--- src/rtl/m2_fsl_chan_mux.sv ---
// Multi-channel FSL mux/demux between the user FSL endpoints and the single tagged link word stream.
// TX: round-robin arbitration with optional packet lock; RX: tag-steered delivery, invalid tags dropped.
module m2_fsl_chan_mux #(
    parameter int C_NUM_CH   = 4,
    parameter int C_DWIDTH   = 64,
    parameter int C_CH_W     = 2,
    parameter int C_PKT_MODE = 1
) (
    input  logic                             i_clk,
    input  logic                             i_rst_n,
    input  logic [0:C_NUM_CH*C_DWIDTH-1]     i_sfsl_data,
    input  logic [0:C_NUM_CH-1]              i_sfsl_control,
    input  logic [0:C_NUM_CH-1]              i_sfsl_exists,
    output logic [0:C_NUM_CH-1]              o_sfsl_read,
    output logic                             o_tx_valid,
    output logic [0:C_CH_W+C_DWIDTH]         o_tx_data,
    input  logic                             i_tx_ready,
    input  logic                             i_rx_valid,
    input  logic [0:C_CH_W+C_DWIDTH]         i_rx_data,
    output logic                             o_rx_ready,
    output logic [0:C_NUM_CH-1]              o_mfsl_write,
    output logic [0:C_DWIDTH-1]              o_mfsl_data,
    output logic                             o_mfsl_control,
    input  logic [0:C_NUM_CH-1]              i_mfsl_full,
    output logic [0:31]                      o_dbg_tx_cnt,
    output logic [0:31]                      o_dbg_rx_cnt,
    output logic [0:15]                      o_dbg_rx_err
);
    localparam int LW = C_CH_W + 1 + C_DWIDTH;

    // Handshakes: a link word moves when valid & ready are both high in the same cycle; an FSL
    // read/write strobe is a one-cycle pop/push that is only raised when exists=1 / full=0.
    typedef enum logic {S_IDLE = 1'b0, S_LOCKED = 1'b1} state_t;

    state_t              r_state, w_state_nxt;
    logic [C_CH_W-1:0]   r_lock_ch, w_lock_nxt;
    logic [C_CH_W-1:0]   r_rr_ptr, w_rr_nxt;
    logic [C_CH_W-1:0]   w_grant, w_rx_tag;
    logic                w_grant_vld, w_load_ok, w_do_load, w_sel_ctrl;
    logic [0:C_DWIDTH-1] w_sel_data;
    logic [0:C_NUM_CH-1] w_read, w_write;
    logic                w_tag_ok, w_rx_ready;
    logic                r_tx_valid;
    logic [0:LW-1]       r_tx_data;
    logic [31:0]         r_tx_cnt, r_rx_cnt;
    logic [15:0]         r_rx_err;

    // Grant search: the lowest offset from rr_ptr wins, so the loop runs from the far end down.
    always_comb begin
        int idx;
        idx         = 0;
        w_grant     = '0;
        w_grant_vld = 1'b0;
        if (r_state == S_LOCKED) begin
            w_grant     = r_lock_ch;
            w_grant_vld = i_sfsl_exists[r_lock_ch];
        end else begin
            for (int i = C_NUM_CH - 1; i >= 0; i--) begin
                idx = int'(r_rr_ptr) + i;
                if (idx >= C_NUM_CH) idx = idx - C_NUM_CH;
                if (i_sfsl_exists[idx]) begin
                    w_grant     = C_CH_W'(idx);
                    w_grant_vld = 1'b1;
                end
            end
        end
    end

    assign w_sel_ctrl = i_sfsl_control[w_grant];
    assign w_sel_data = i_sfsl_data[int'(w_grant)*C_DWIDTH +: C_DWIDTH];
    assign w_load_ok  = !r_tx_valid | i_tx_ready;
    assign w_do_load  = i_rst_n & w_load_ok & w_grant_vld;
    assign w_rr_nxt   = (int'(w_grant) == C_NUM_CH - 1) ? '0 : w_grant + 1'b1;

    always_comb begin
        w_state_nxt = r_state;
        w_lock_nxt  = r_lock_ch;
        if (w_do_load && C_PKT_MODE != 0) begin
            if (w_sel_ctrl) begin
                w_state_nxt = S_IDLE;
            end else begin
                w_state_nxt = S_LOCKED;
                w_lock_nxt  = w_grant;
            end
        end
    end

    always_comb begin
        w_read = '0;
        if (w_do_load) w_read[w_grant] = 1'b1;
    end

    // RX steering is purely combinational; an out-of-range tag is swallowed.
    assign w_rx_tag = i_rx_data[0:C_CH_W-1];
    assign w_tag_ok = (int'(w_rx_tag) < C_NUM_CH);

    always_comb begin
        w_rx_ready = 1'b0;
        w_write    = '0;
        if (i_rst_n) begin
            w_rx_ready = w_tag_ok ? !i_mfsl_full[w_rx_tag] : 1'b1;
            if (w_tag_ok && i_rx_valid && w_rx_ready) w_write[w_rx_tag] = 1'b1;
        end
    end

    always_ff @(posedge i_clk) begin
        if (!i_rst_n) begin
            r_state    <= S_IDLE;
            r_lock_ch  <= '0;
            r_rr_ptr   <= '0;
            r_tx_valid <= 1'b0;
            r_tx_data  <= '0;
            r_tx_cnt   <= '0;
            r_rx_cnt   <= '0;
            r_rx_err   <= '0;
        end else begin
            r_state   <= w_state_nxt;
            r_lock_ch <= w_lock_nxt;
            if (w_do_load) begin
                r_tx_valid <= 1'b1;
                r_tx_data  <= {w_grant, w_sel_ctrl, w_sel_data};
                r_rr_ptr   <= w_rr_nxt;
            end else if (i_tx_ready) begin
                r_tx_valid <= 1'b0;
            end
            if (r_tx_valid && i_tx_ready) r_tx_cnt <= r_tx_cnt + 32'd1;
            if (|w_write) r_rx_cnt <= r_rx_cnt + 32'd1;
            if (i_rx_valid && !w_tag_ok && r_rx_err != 16'hFFFF) r_rx_err <= r_rx_err + 16'd1;
        end
    end

    assign o_sfsl_read    = w_read;
    assign o_tx_valid     = r_tx_valid;
    assign o_tx_data      = r_tx_data;
    assign o_rx_ready     = w_rx_ready;
    assign o_mfsl_write   = w_write;
    assign o_mfsl_data    = i_rx_data[C_CH_W+1:LW-1];
    assign o_mfsl_control = i_rx_data[C_CH_W];
    assign o_dbg_tx_cnt   = r_tx_cnt;
    assign o_dbg_rx_cnt   = r_rx_cnt;
    assign o_dbg_rx_err   = r_rx_err;
endmodule

--- config.mk ---
export PLATFORM = asap7
export DESIGN_NAME = m2_fsl_chan_mux
export DESIGN_NICKNAME = d
export VERILOG_FILES = /design/src/rtl/m2_fsl_chan_mux.sv
export SDC_FILE = /design/constraint.sdc
export NUM_CORES = 1
export LEC_CHECK = 0
export ABC_AREA = 1
export BUFFER_PORTS_ARGS = -buffer_cell BUFx2_ASAP7_75t_R
export CAP_MARGIN = 25
export CORE_MARGIN = 1.5
export CORE_UTILIZATION = 52
export CORNER = BC
export DETAILED_ROUTE_END_ITERATION = 10
export PLACE_DENSITY_LB_ADDON = 0.1
export SKIP_CTS_REPAIR_TIMING = 1
export SYNTH_ARGS = -nofsm -noshare
export SYNTH_HDL_FRONTEND = slang
export SYNTH_SLANG_ARGS = --single-unit
--- constraint.sdc ---
# times in ps, capacitances in fF
create_clock -name i_clk -period 685 [get_ports i_clk]
set_input_delay 34.25 -clock i_clk [delete_from_list [all_inputs] [get_ports i_clk]]
set_output_delay 34.25 -clock i_clk [all_outputs]
set_load 2 [all_outputs]
After elaboration in Yosys (flattened, before gate mapping)

Index checks and enable logic that the tools add are counted.

Register bits: 137

Add/subtract/negate cells: 10
Order comparisons: 13
Equal/unequal tests: 1
Shift-type cells: 1
Muxes and demuxes: 51
Bitwise gates (word level): 12
Reduce and logical (&&, ||, !) cells: 9

Operator list:

| cell                  | number |
|---|---|
| $shiftx 256x32->257   | 1 |
| $mux 32               | 8 |
| $ge 32x3->1 const B   | 4 |
| $not 32->32           | 4 |
| $add 32x1->32 const B | 2 |
| $not 8->32            | 1 |
| $mux 1                | 25 |
| $ge 3x3->1 const B    | 6 |
| $bmux 1 s2            | 7 |
| $mux 2                | 6 |
| $mux 4                | 3 |
| $sub 3x3->4 const B   | 3 |
| $not 2->3             | 3 |
| $add 2x2->3 const B   | 2 |
| $lt 3x1->1 const B    | 2 |
| $demux 1 s2           | 2 |
| $logic_and 1x1->1     | 4 |
| $reduce_or 4->1       | 1 |
| $sub 2x3->4 const B   | 1 |
| $add 2x1->3 const B   | 1 |
| $ge 2x3->1 const B    | 1 |
| $add 2x1->2 const B   | 1 |
| $and 1x1->1           | 2 |
| $eq 2x1->1 const B    | 1 |
| other kinds (5)       | 6 |

Longest topological paths before layout

Gate-level depths: netlist of run 1.

Word-level depth: 19
Gate-level depth with buffers: 16

Least setup slack after synthesis of run 1

OpenSTA, ideal clock, no wires.

Kind: reg2out
Start point: reg r_rr_ptr[0]
End point: out o_sfsl_read[0] (netlist name)
Data arrival time: 238.4 ps
Required time: 650.8 ps
Slack: 412.3 ps
Cell stages (with the launch flop): 15
Path through: DFFHQNx1 BUFx6f INVx3 NAND2x1 AND2x2 INVx1 NOR2x1 AND2x2 INVx1 OAI21x1 NOR2x2 NAND2x1 BUFx6f BUFx6f INVx1

Word-level cells in the longest chain between the ends: 19

Ends and longest elaborated chain:

| item                                                                  | RTL line | RTL |
|---|---|---|
| start, declared                                                       | 37       | `logic [C_CH_W-1:0] r_rr_ptr, w_rr_nxt;` |
| start signal, assigned                                                | 122      | `r_rr_ptr <= w_rr_nxt;` |
| $add 2x2->3                                                           | 59       | `idx = int'(r_rr_ptr) + i;` |
| $sub 3x3->4 / $ge 3x3->1 (equally long branches)                      | 60       | `if (idx >= C_NUM_CH) idx = idx - C_NUM_CH;` |
| $mux 32                                                               | 60       |  |
| $mux 32                                                               | 54       | `if (r_state == S_LOCKED) begin` |
| $not 32->32 (implied by the code)                                     | 61       | `if (i_sfsl_exists[idx]) begin` |
| $bmux 1 s2                                                            | 61       |  |
| $mux 1 (implied by the code) (2 in a row)                             | 61       |  |
| $mux 2 (4 in a row)                                                   | 61       |  |
| $mux 2                                                                | 54       |  |
| $not 2->3 (implied by the code)                                       | 90       | `if (w_do_load) w_read[w_grant] = 1'b1;` |
| $ge 3x3->1 (implied by the code) / $lt 3x1->1 (equally long branches) | 90       |  |
| $logic_and 1x1->1 (implied by the code)                               | 90       |  |
| $mux 1 (implied by the code)                                          | 90       |  |
| $demux 1 s2                                                           | 90       |  |
| $mux 4 *                                                              | 90       |  |
| end, declared                                                         | 14       | `output logic [0:C_NUM_CH-1] o_sfsl_read,` |

Mark *: on every way between the ends. The rest lies on a longest branch, timed or not. The select of a mux whose other input is x is not followed.

Worst setup path in the final report of run 1

Start point: reg r_rr_ptr[0]
End point: out o_sfsl_read[3] (netlist name)

The elaborated chain is that of the path after synthesis.

==> impl_results.md, run 1 <==
- Run status: complete, no violations
- Clk Latency, worst-skew pair: 64 ps
- Most common cell after layout, fill and taps aside: BUFx2_ASAP7_75t_R
- Worst Hold Slack: 5.92 ps
- Die height: 19.3 um
- Iter 0 DRT Violations: 219
- Hold_sp: i_sfsl_data[229]
- Via count of the first global-routing pass: 11200
- WL final: 4400 um
- Worst hold endpoint: o_tx_data[40]$_SDFFE_PN0P_
- Port Buf Inserts: 414
- Count of endpoints failing setup in the final report: 0
- Wire length of the first global-routing pass: 5870 um
- Share of layout cells above drive strength 1: 51.1%
- Count of inserted antenna diode cells: 0
- Overall power of the completed layout: 2380 uW
- Yosys warnings: 1
- Number of buffers added by the clock tree synthesis step: 17
- Distinct cells, synth: 33
- Arrival @ worst endpoint: 505 ps
- Layout Skew: 5.23 ps
- Number of buffers on the longest clock path: 2
- Number of iterations in the first detailed-routing pass: 4
- Launch instance of the worst register-to-register path: r_rr_ptr[0]$_SDFFE_PN0P_
- Worst min path class: input pin to flip-flop
- Starting density of the core: 52.4%
- Number of cells traversed by the worst register-to-register path: 15
- Gate count of the mapped netlist: 1207
- Worst path setup slack after routing: 146 ps
- Final critical-path share of the clock period: 78.8%
- Largest vdd supply drop: 6.59 mV
- RSZ-0062 raised after global routing: false
- Detailed Place HPWL: 3110 um
- Share of Yosys cell area claimed by the top area cell type: 28.8%
- Final standard cell utilization of the core: 72.7%
- Required time at the worst-slack endpoint: 651 ps
- Number of maximum-capacitance violations: 0
- Headroom to the max-slew limit: 40.3%
- Routed length on M2: 1350 um
- Clock Tree Root: BUFx4_ASAP7_75t_R
- Max-slew violations: 0
- Htree depth: 4
- Cell Pwr Density: 12400 mW/mm2
- Top cells by area in the synthesized netlist: DFFHQNx1_ASAP7_75t_R 29%, OAI21x1_ASAP7_75t_R 9.8%, OA21x2_ASAP7_75t_R 8.7%
- Classification of the worst setup path: flip-flop to output port
- Worst Max-Slew Pin Slew: 191 ps
- Multi-input combinational cell area: 78.5 um2
- Number of fill cells: 1367
- Type of element launching the critical path: flip-flop
- Ports placed on the boundary: 561
- Post-synthesis cell area: 139 um2
- End of the worst register-to-register path: o_tx_data[34]$_SDFFE_PN0P_
- Clock tree from TritonCTS: done
- Sum of M4 wire segment lengths after detailed routing: 667 um
- Overall track demand over capacity in global routing: 12.4%
- Via/cell ratio: 6.80
- FFs w/ async S/R, synth: 0%
- Area of the die: 373 um2
- Largest net degree at the start of global routing: 64
- Pre-CTS setup slack: 229 ps
- Proportion of synthesized chip area in sequential cells: 28.8%
- Antenna violation net count after detailed routing: 0
- Fmax: 1850 MHz
- Die boundary width: 19.3 um
- Number of clock sinks seen by CTS: 137
- Post-layout net count: 2180
- Syn avg cell area: 0.115 um2
- Top fanout value on the critical path: 37
- Total via count in the routed design: 13400
- Routability cong.: 0.578
- Layout overhead on the synthesized area: 38.7%
- Crit path time final: 539 ps
- Core Rows: 60
- Most frequent cells in the layout: 732 x BUFx2_ASAP7_75t_R, 201 x INVx1_ASAP7_75t_R, 137 x DFFHQNx1_ASAP7_75t_R
- Number of synthesized register bits: 137
- GRT Residual Overflow: 0
- Worst hold path stage count: 4
- Kind of end point of the critical path: output port
- Reg2Reg Setup Slack: 193 ps
- Leakage dissipation: 0.110 uW
- CORE AREA: 264 um2
- Cell type with the highest aggregate area in the netlist: DFFHQNx1_ASAP7_75t_R
- Post-route DRC violation count: 0
- Routed M3 length: 1940 um
- Hold Vio Cnt, Final: 0
- FF+latch area: 39.9 um2
- Setup Total Neg Slack: 0 ps
- Clock-pin transition on the worst setup and hold timing paths: 13 ps
- Predominant post-synthesis flop cell: DFFHQNx1_ASAP7_75t_R
- DR WL/cell: 2.23 um
## cells by family (layout without fill, tap and decap cells)
kind of cell | Yosys count | count (layout) | synth area share (%)
XOR/XNOR | 9 | 9 | 1.04
buffers and inverters | 347 | 979 | 14.5
other | 1 | 16 | 0.0316
AO/OA/AOI/OAI | 440 | 440 | 37.1
flip-flops | 137 | 137 | 28.8
AND/OR/NAND/NOR | 273 | 273 | 18.5
## cells in the mapped netlist (7+ instances only)
| library cell | number |
|---|---|
| BUFx3_ASAP7_75t_R | 7 |
| OAI21x1_ASAP7_75t_R | 116 |
| XOR2x2_ASAP7_75t_R | 8 |
| AOI211x1_ASAP7_75t_R | 39 |
| DFFHQNx1_ASAP7_75t_R | 137 |
| AND3x1_ASAP7_75t_R | 66 |
| NAND2x1_ASAP7_75t_R | 49 |
| OAI22x1_ASAP7_75t_R | 36 |
| INVx1_ASAP7_75t_R | 203 |
| AOI21x1_ASAP7_75t_R | 69 |
| NOR2x1_ASAP7_75t_R | 85 |
| OA21x2_ASAP7_75t_R | 118 |
| AND4x1_ASAP7_75t_R | 15 |
| BUFx2_ASAP7_75t_R | 123 |
| AND2x2_ASAP7_75t_R | 29 |
| BUFx6f_ASAP7_75t_R | 7 |
| NAND3x1_ASAP7_75t_R | 10 |
| AO21x1_ASAP7_75t_R | 56 |
## per-layer routing
| metal | part of all wire, % | vias to the layer above | global-route usage, % |
|---|---|---|---|
| M6 | 0.59 | 2 | 0.799 |
| M7 | 0 | - | 0 |
| M4 | 15 | 371 | 8.34 |
| M3 | 44 | 1066 | 20.3 |
| M2 | 31 | 6752 | 24.8 |
| M5 | 9.5 | 50 | 8.21 |
| M1 | - | 5187 | - |
## layout make-up
class | count | share of cell area (%)
repair buffers | 740 | 28.4
well taps | 120 | 1.82
clock inverters | 13 | 1.02
multi-input cells | 722 | 40.9
tie cells | 16 | 0.364
clock buffers | 19 | 1.93
flip-flops and latches | 137 | 20.8
inverters | 207 | 4.77
## critical path: stages, from the launching register on
cell and delay (ps):
DFFHQNx1_ASAP7_75t_R 69, INVx3_ASAP7_75t_R 19, NAND2x1_ASAP7_75t_R 9, NAND2x1_ASAP7_75t_R 16
NAND2x2_ASAP7_75t_R 10, NAND2x1_ASAP7_75t_R 9, AO21x1_ASAP7_75t_R 13, AOI21x1_ASAP7_75t_R 36
INVx2_ASAP7_75t_R 85, NOR2x2_ASAP7_75t_R 31, NAND2x1_ASAP7_75t_R 19, INVx2_ASAP7_75t_R 50
BUFx2_ASAP7_75t_R 38
## metrics by stage
stage	std cells	area, um2
4_1_cts	1656	169
6_report	1974	192
3_3_place_gp	1621	162
3_5_place_dp	1624	163
5_1_grt	1974	192
2_1_floorplan	1222	139
## flip-flops by register name, indices dropped and copies added (netlist names)
signal / flops
o_dbg_rx_cnt: 32
r_rr_ptr: 2
r_state: 1
o_tx_valid: 1
r_lock_ch: 2
o_tx_data: 67
o_dbg_tx_cnt: 32
## report_power, final
group          internal, uW  total (uW)  switching, uW
Combinational           737        1580            842
Sequential              442         483           40.6
Clock                   166         316            150
Total                  1350        2380           1030
## how the worst max path moves through the flow
stage,slack [ps],endpoint,cells after the start,start
5_1_grt,130,o_sfsl_read[3],12,r_rr_ptr[0]$_SDFFE_PN0P_
3_3_place_gp,166,o_sfsl_read[3],10,r_rr_ptr[0]$_SDFFE_PN0P_
3_5_place_dp,229,o_sfsl_read[3],12,r_rr_ptr[0]$_SDFFE_PN0P_
2_1_floorplan,412,o_sfsl_read[0],14,r_rr_ptr[0]$_SDFFE_PN0P_
6_report,146,o_sfsl_read[3],12,r_rr_ptr[0]$_SDFFE_PN0P_
4_1_cts,160,o_sfsl_read[3],12,r_rr_ptr[0]$_SDFFE_PN0P_
Note: power is estimated with default switching activity, not from simulation.
==> inputs of run 2 (changes only) <==
Settings changed: CORE_UTILIZATION 52 to 43.
Clock period 685 ps to 440 ps, I/O delays scaled along.
==> run 2 against run 1 <==
  * The run now ends with negative hold slack unresolved
  * Power increased by 59%
  * Sequential share of layout area decreased by 0.32 points
  * Clock power increased by 85%
  * Register-to-register slack got worse by 150 ps
  * Critical path type unchanged
  * Largest power group unchanged
==> impl_results.md, run 2 (synthesis gave the netlist of run 1 again) <==
- Via/cell ratio: 6.60
- Number of buffers added by the clock tree synthesis step: 17
- Clk Latency, worst-skew pair: 63 ps
- Largest net degree at the start of global routing: 64
- Required time at the worst-slack endpoint: 418 ps
- Post-layout net count: 2210
- Largest vdd supply drop: 9.10 mV
- Routed M3 length: 1910 um
- Top fanout value on the critical path: 27
- Worst hold endpoint: o_tx_data[37]$_SDFFE_PN0P_
- Antenna violation net count after detailed routing: 0
- Routed length on M2: 1370 um
- Worst-path cell with the longest stage delay: DFFHQNx1_ASAP7_75t_R
- Clock-pin transition on the worst setup and hold timing paths: 13 ps
- Worst Hold Slack: -13.3 ps
- Cell Pwr Density: 19300 mW/mm2
- Ports placed on the boundary: 561
- Failing checks: negative hold slack
- Die boundary width: 21.0 um
- Slowest Stage Delay on Critical Path: 72 ps
- Cell area after placement: 164 um2
- Crit path time final: 402 ps
- Htree depth: 4
- WL final: 4270 um
- Cell type with the highest occurrence count on the critical path: NAND2x1_ASAP7_75t_R
- Final critical-path share of the clock period: 91.4%
- Number of buffer and inverter instances along the worst setup path: 4
- Layout Skew: 4.20 ps
- Setup Total Neg Slack: 0 ps
- Overall track demand over capacity in global routing: 10.7%
- Number of cells traversed by the worst register-to-register path: 14
- Share of layout cells above drive strength 1: 51.9%
- Total via count in the routed design: 13300
- RSZ-0062 raised after global routing: false
- Fmax: 2490 MHz
- Clock Tree Root: BUFx4_ASAP7_75t_R
- GRT Residual Overflow: 0
- Worst hold path stage count: 4
- Number of maximum-capacitance violations: 0
- Count of inserted antenna diode cells: 0
- Kind of end point of the critical path: output port
- Die height: 21.0 um
- Headroom to the max-slew limit: 27.9%
- Starting density of the core: 43.4%
- Most common cell after layout, fill and taps aside: BUFx2_ASAP7_75t_R
- Reg2Reg Setup Slack: 39 ps
- Number of buffers on the longest clock path: 2
- Wire length of the first global-routing pass: 5880 um
- Max reg flops: 67
- Most frequent cells in the layout: 752 x BUFx2_ASAP7_75t_R, 201 x INVx1_ASAP7_75t_R, 137 x DFFHQNx1_ASAP7_75t_R
- Arrival @ worst endpoint: 380 ps
- Hold_sp: i_sfsl_data[98]
- Top delay family on crit path: buffers and inverters
- DR WL/cell: 2.12 um
- CORE AREA: 319 um2
- Detailed Place HPWL: 3120 um
- Port Buf Inserts: 414
- Core Rows: 66
- Sum of M4 wire segment lengths after detailed routing: 583 um
- Max-slew violations: 0
- Number of iterations in the first detailed-routing pass: 4
- Worst Max-Slew Pin Slew: 231 ps
- Final standard cell area without fillers: 195 um2
- Routability cong.: 0.584
- Launch instance of the worst register-to-register path: r_rr_ptr[0]$_SDFFE_PN0P_
- Post-route DRC violation count: 0
- Area of the die: 439 um2
- Iter 0 DRT Violations: 147
- Clock tree from TritonCTS: done
- Hold Vio Cnt, Final: 46
- End of the worst register-to-register path: r_lock_ch[1]$_SDFFE_PN0P_
- Count of endpoints failing setup in the final report: 0
- Via count of the first global-routing pass: 11300
- Classification of the worst setup path: flip-flop to output port
- Worst min path class: input pin to flip-flop
- Leakage dissipation: 0.113 uW
- Cells traversed along the worst timing path: XOR2x2 > OAI21x1 > NAND2x1 > AOI21x1 > INVx1 > NAND2x1 > AOI21x1 > INVx2 > NAND2x1 > INVx2 > BUFx2
- Layout overhead on the synthesized area: 40.8%
- Run status: complete, but fails checks
- Number of clock sinks seen by CTS: 137
- Type of element launching the critical path: flip-flop
[run 2: changes by cell type in the layout (fill, tap and decap cells not counted)]
cell | before | now
BUFx4f_ASAP7_75t_R | 1 | 0
INVx3_ASAP7_75t_R | 4 | 5
BUFx12f_ASAP7_75t_R | 1 | 0
BUFx16f_ASAP7_75t_R | 1 | 0
CKINVDCx5p33_ASAP7_75t_R | 2 | 0
BUFx24_ASAP7_75t_R | 0 | 3
BUFx3_ASAP7_75t_R | 5 | 12
INVx6_ASAP7_75t_R | 3 | 1
CKINVDCx6p67_ASAP7_75t_R | 1 | 0
BUFx12_ASAP7_75t_R | 2 | 3
BUFx2_ASAP7_75t_R | 732 | 752
BUFx6f_ASAP7_75t_R | 0 | 6
[run 2: power breakdown]
group	internal, uW	switching [uW]
clock	364	221
combinational	1130	1300
sequential	689	60.8
[run 2: final cells by class]
class                           count  area, um2
Tap cell                          132       3.85
Tie cell                           16      0.700
Inverter                          207       9.16
Fill cell                        1819        124
Timing Repair Buffer              770       56.7
Clock inverter                      9      0.816
Clock buffer                       23       5.38
Multi-Input combinational cell    722       78.5
Sequential cell                   137       39.9
[run 2: worst max path at each step]
stage / startpoint / end / slack (ps) / depth (start not counted)
2_1_floorplan: r_rr_ptr[0]$_SDFFE_PN0P_ / o_tx_data[10]$_SDFFE_PN0P_ / 175 / 14
5_1_grt: r_rr_ptr[0]$_SDFFE_PN0P_ / o_sfsl_read[3] / 21 / 11
3_3_place_gp: r_rr_ptr[0]$_SDFFE_PN0P_ / o_tx_data[44]$_SDFFE_PN0P_ / 94 / 11
6_report: r_rr_ptr[0]$_SDFFE_PN0P_ / o_sfsl_read[3] / 38 / 11
4_1_cts: r_rr_ptr[0]$_SDFFE_PN0P_ / o_sfsl_read[3] / 36 / 11
3_5_place_dp: r_rr_ptr[0]$_SDFFE_PN0P_ / o_tx_data[42]$_SDFFE_PN0P_ / 91 / 11
[run 2: stage by stage]
stage / utilization [%] / total power [uW] / instances / setup WS [ps]
finish: 61.1 / 3770 / 2016 / 37.7
global route: 61.1 / 3900 / 2016 / 21.0
CTS: 53.4 / 3360 / 1678 / 36.4
detailed placement: 51.4 / 2780 / 1646 / 90.5
global placement: 51.4 / 2770 / 1646 / 93.9
floorplan: - / 2480 / 1222 / 175
[run 2: worst reg2reg max path: cells and delay by family, from the launching register on]
family | cells | stage delay [ps]
xor+xnor | 1 | 43
flops | 1 | 72
buf+inv | 4 | 66
compound gates | 5 | 77
simple gates | 4 | 139
[run 2: layer usage]
metal,vias up,track usage [%]
M1,5247,-
M2,6769,20.2
M3,866,18.6
M4,378,7.46
M5,42,6.19
M6,4,0.943
M7,-,0
==> inputs of run 3 (changes only) <==
Settings changed: CORE_MARGIN 1.5 to 1.2, REMOVE_ABC_BUFFERS set to 1.
==> run 3 against run 2 <==
  * The flow still finishes with violations (negative hold slack)
  * Largest power group unchanged
  * Design area fell by 0.13%
  * Global-route usage rose by 1.9 points
  * Critical endpoint is now o_sfsl_read[1]
  * Via count fell by 0.84%
==> impl_results.md, run 3 (synthesis gave the netlist of run 1 again) <==
- Number of buffer and inverter instances along the worst setup path: 6
- Worst-path cell with the longest stage delay: DFFHQNx2_ASAP7_75t_R
- Starting density of the core: 44.2%
- Number of maximum-capacitance violations: 0
- Top delay family on crit path: simple AND/OR/NAND/NOR gates
- Fmax: 2400 MHz
- Clock Tree Root: BUFx4_ASAP7_75t_R
- Headroom to the max-slew limit: 52.4%
- Classification of the worst setup path: flip-flop to output port
- Largest vdd supply drop: 7.92 mV
- Number of buffers added by the clock tree synthesis step: 17
- Cells traversed along the worst timing path: INVx3 > NAND2x1 > AND2x2 > INVx1 > NOR2x1 > AND2x2 > INVx1 > OAI21x1 > NOR2x2 > NAND2x2 > BUFx6f > INVx1 > BUFx2
- Cell type with the highest occurrence count on the critical path: INVx1_ASAP7_75t_R
- Pre-CTS setup slack: 81.2 ps
- Overall power of the completed layout: 3740 uW
- Die height: 20.4 um
- Kind of end point of the critical path: output port
- Crit path time final: 416 ps
- Run status: complete, but fails checks
- Largest net degree at the start of global routing: 60
- Via count of the first global-routing pass: 11200
- Hold Vio Cnt, Final: 47
- Detailed Place HPWL: 3620 um
- Via/cell ratio: 6.55
- Ports placed on the boundary: 561
- Clk Latency, worst-skew pair: 64 ps
- Count of inserted antenna diode cells: 0
- Layout Skew: 4.17 ps
- Number of buffers on the longest clock path: 2
- Port Buf Inserts: 414
- Worst Max-Slew Pin Slew: 152 ps
- CORE AREA: 314 um2
- Area of the die: 414 um2
- Most frequent cells in the layout: 755 x BUFx2_ASAP7_75t_R, 201 x INVx1_ASAP7_75t_R, 136 x DFFHQNx1_ASAP7_75t_R
- Slowest Stage Delay on Critical Path: 62 ps
- Final standard cell utilization of the core: 62.1%
- Core Rows: 65
- Failing checks: negative hold slack
- Cell Pwr Density: 19200 mW/mm2
- Total via count in the routed design: 13200
- DR WL/cell: 2.33 um
- Die boundary width: 20.4 um
- Final critical-path share of the clock period: 94.6%
- Wire length of the first global-routing pass: 6320 um
- Max-slew violations: 0
- Count of endpoints failing setup in the final report: 0
- WL final: 4700 um
- Post-route DRC violation count: 0
- Leakage dissipation: 0.113 uW
- Number of clock sinks seen by CTS: 137
- Iter 0 DRT Violations: 136
- Most common cell after layout, fill and taps aside: BUFx2_ASAP7_75t_R
- Worst Hold Slack: -13.9 ps
- Share of layout cells above drive strength 1: 51.9%
- Worst min path class: input pin to flip-flop
- GRT Residual Overflow: 0
- Post-layout net count: 2210
- Max reg flops: 67
- Clock tree from TritonCTS: done
- Type of element launching the critical path: flip-flop
- Overall track demand over capacity in global routing: 12.5%
- Number of iterations in the first detailed-routing pass: 4
- Arrival @ worst endpoint: 394 ps
- Htree depth: 4
- Top fanout value on the critical path: 23
- Worst path setup slack after routing: 23.8 ps
- Required time at the worst-slack endpoint: 418 ps
- Clock-pin transition on the worst setup and hold timing paths: 12 ps
- RSZ-0062 raised after global routing: false
- Routability cong.: 0.586
- Antenna violation net count after detailed routing: 0
- Layout overhead on the synthesized area: 40.7%
run 3: path summary, 6_finish.rpt:
path	depth (start not counted)	slack [ps]	to	from
setup / recovery	13	24	o_sfsl_read[1]	r_rr_ptr[0]$_SDFFE_PN0P_
hold / removal	4	-14	o_tx_data[33]$_SDFFE_PN0P_	i_sfsl_data[30]
setup reg to reg	17	43	o_tx_data[38]$_SDFFE_PN0P_	r_rr_ptr[0]$_SDFFE_PN0P_
hold reg to reg	1	36	o_dbg_tx_cnt[4]$_SDFFE_PN0P_	o_dbg_tx_cnt[4]$_SDFFE_PN0P_
run 3: tightest hold or removal path: stages:
cell                  delay [ps]
BUFx2_ASAP7_75t_R             11
OAI22x1_ASAP7_75t_R            8
AOI211x1_ASAP7_75t_R           8
BUFx2_ASAP7_75t_R             12
run 3: metal layers:
metal / wire length [um] / global-route usage, % / vias to the layer above
M1: - / - / 5247
M2: 1360 / 22.0 / 6587
M3: 1750 / 18.0 / 915
M4: 1000 / 13.7 / 355
M5: 482 / 8.40 / 80
M6: 103 / 2.83 / 10
M7: 2 / 0 / -
run 3: area by class of cell:
type	instances	area [um2]
Multi-Input combinational cell	722	78.5
Clock buffer	31	5.98
Inverter	207	9.16
Sequential cell	137	40.0
Timing Repair Buffer	770	56.7
Clock inverter	1	0.0729
Tap cell	130	3.79
Fill cell	1786	119
Tie cell	16	0.700
run 3: power breakdown:
group	internal [uW]	leakage, uW	switching, uW
logic	1110	0.0850	1310
clock network	373	0.00565	197
registers	690	0.0223	60.8
total	2170	0.113	1570
run 3: per-stage QoR:
step | hold WS [ps] | instance area [um2] | cells | setup TNS [ps]
after global routing | -16.4 | 195 | 2014 | 0
after floorplan | 20.8 | 128 | 1082 | -12749
final | -13.9 | 195 | 2014 | 0
after global placement | 36.0 | 164 | 1644 | 0
after CTS | -32.0 | 170 | 1676 | 0
after detailed placement | 36.3 | 164 | 1644 | 0
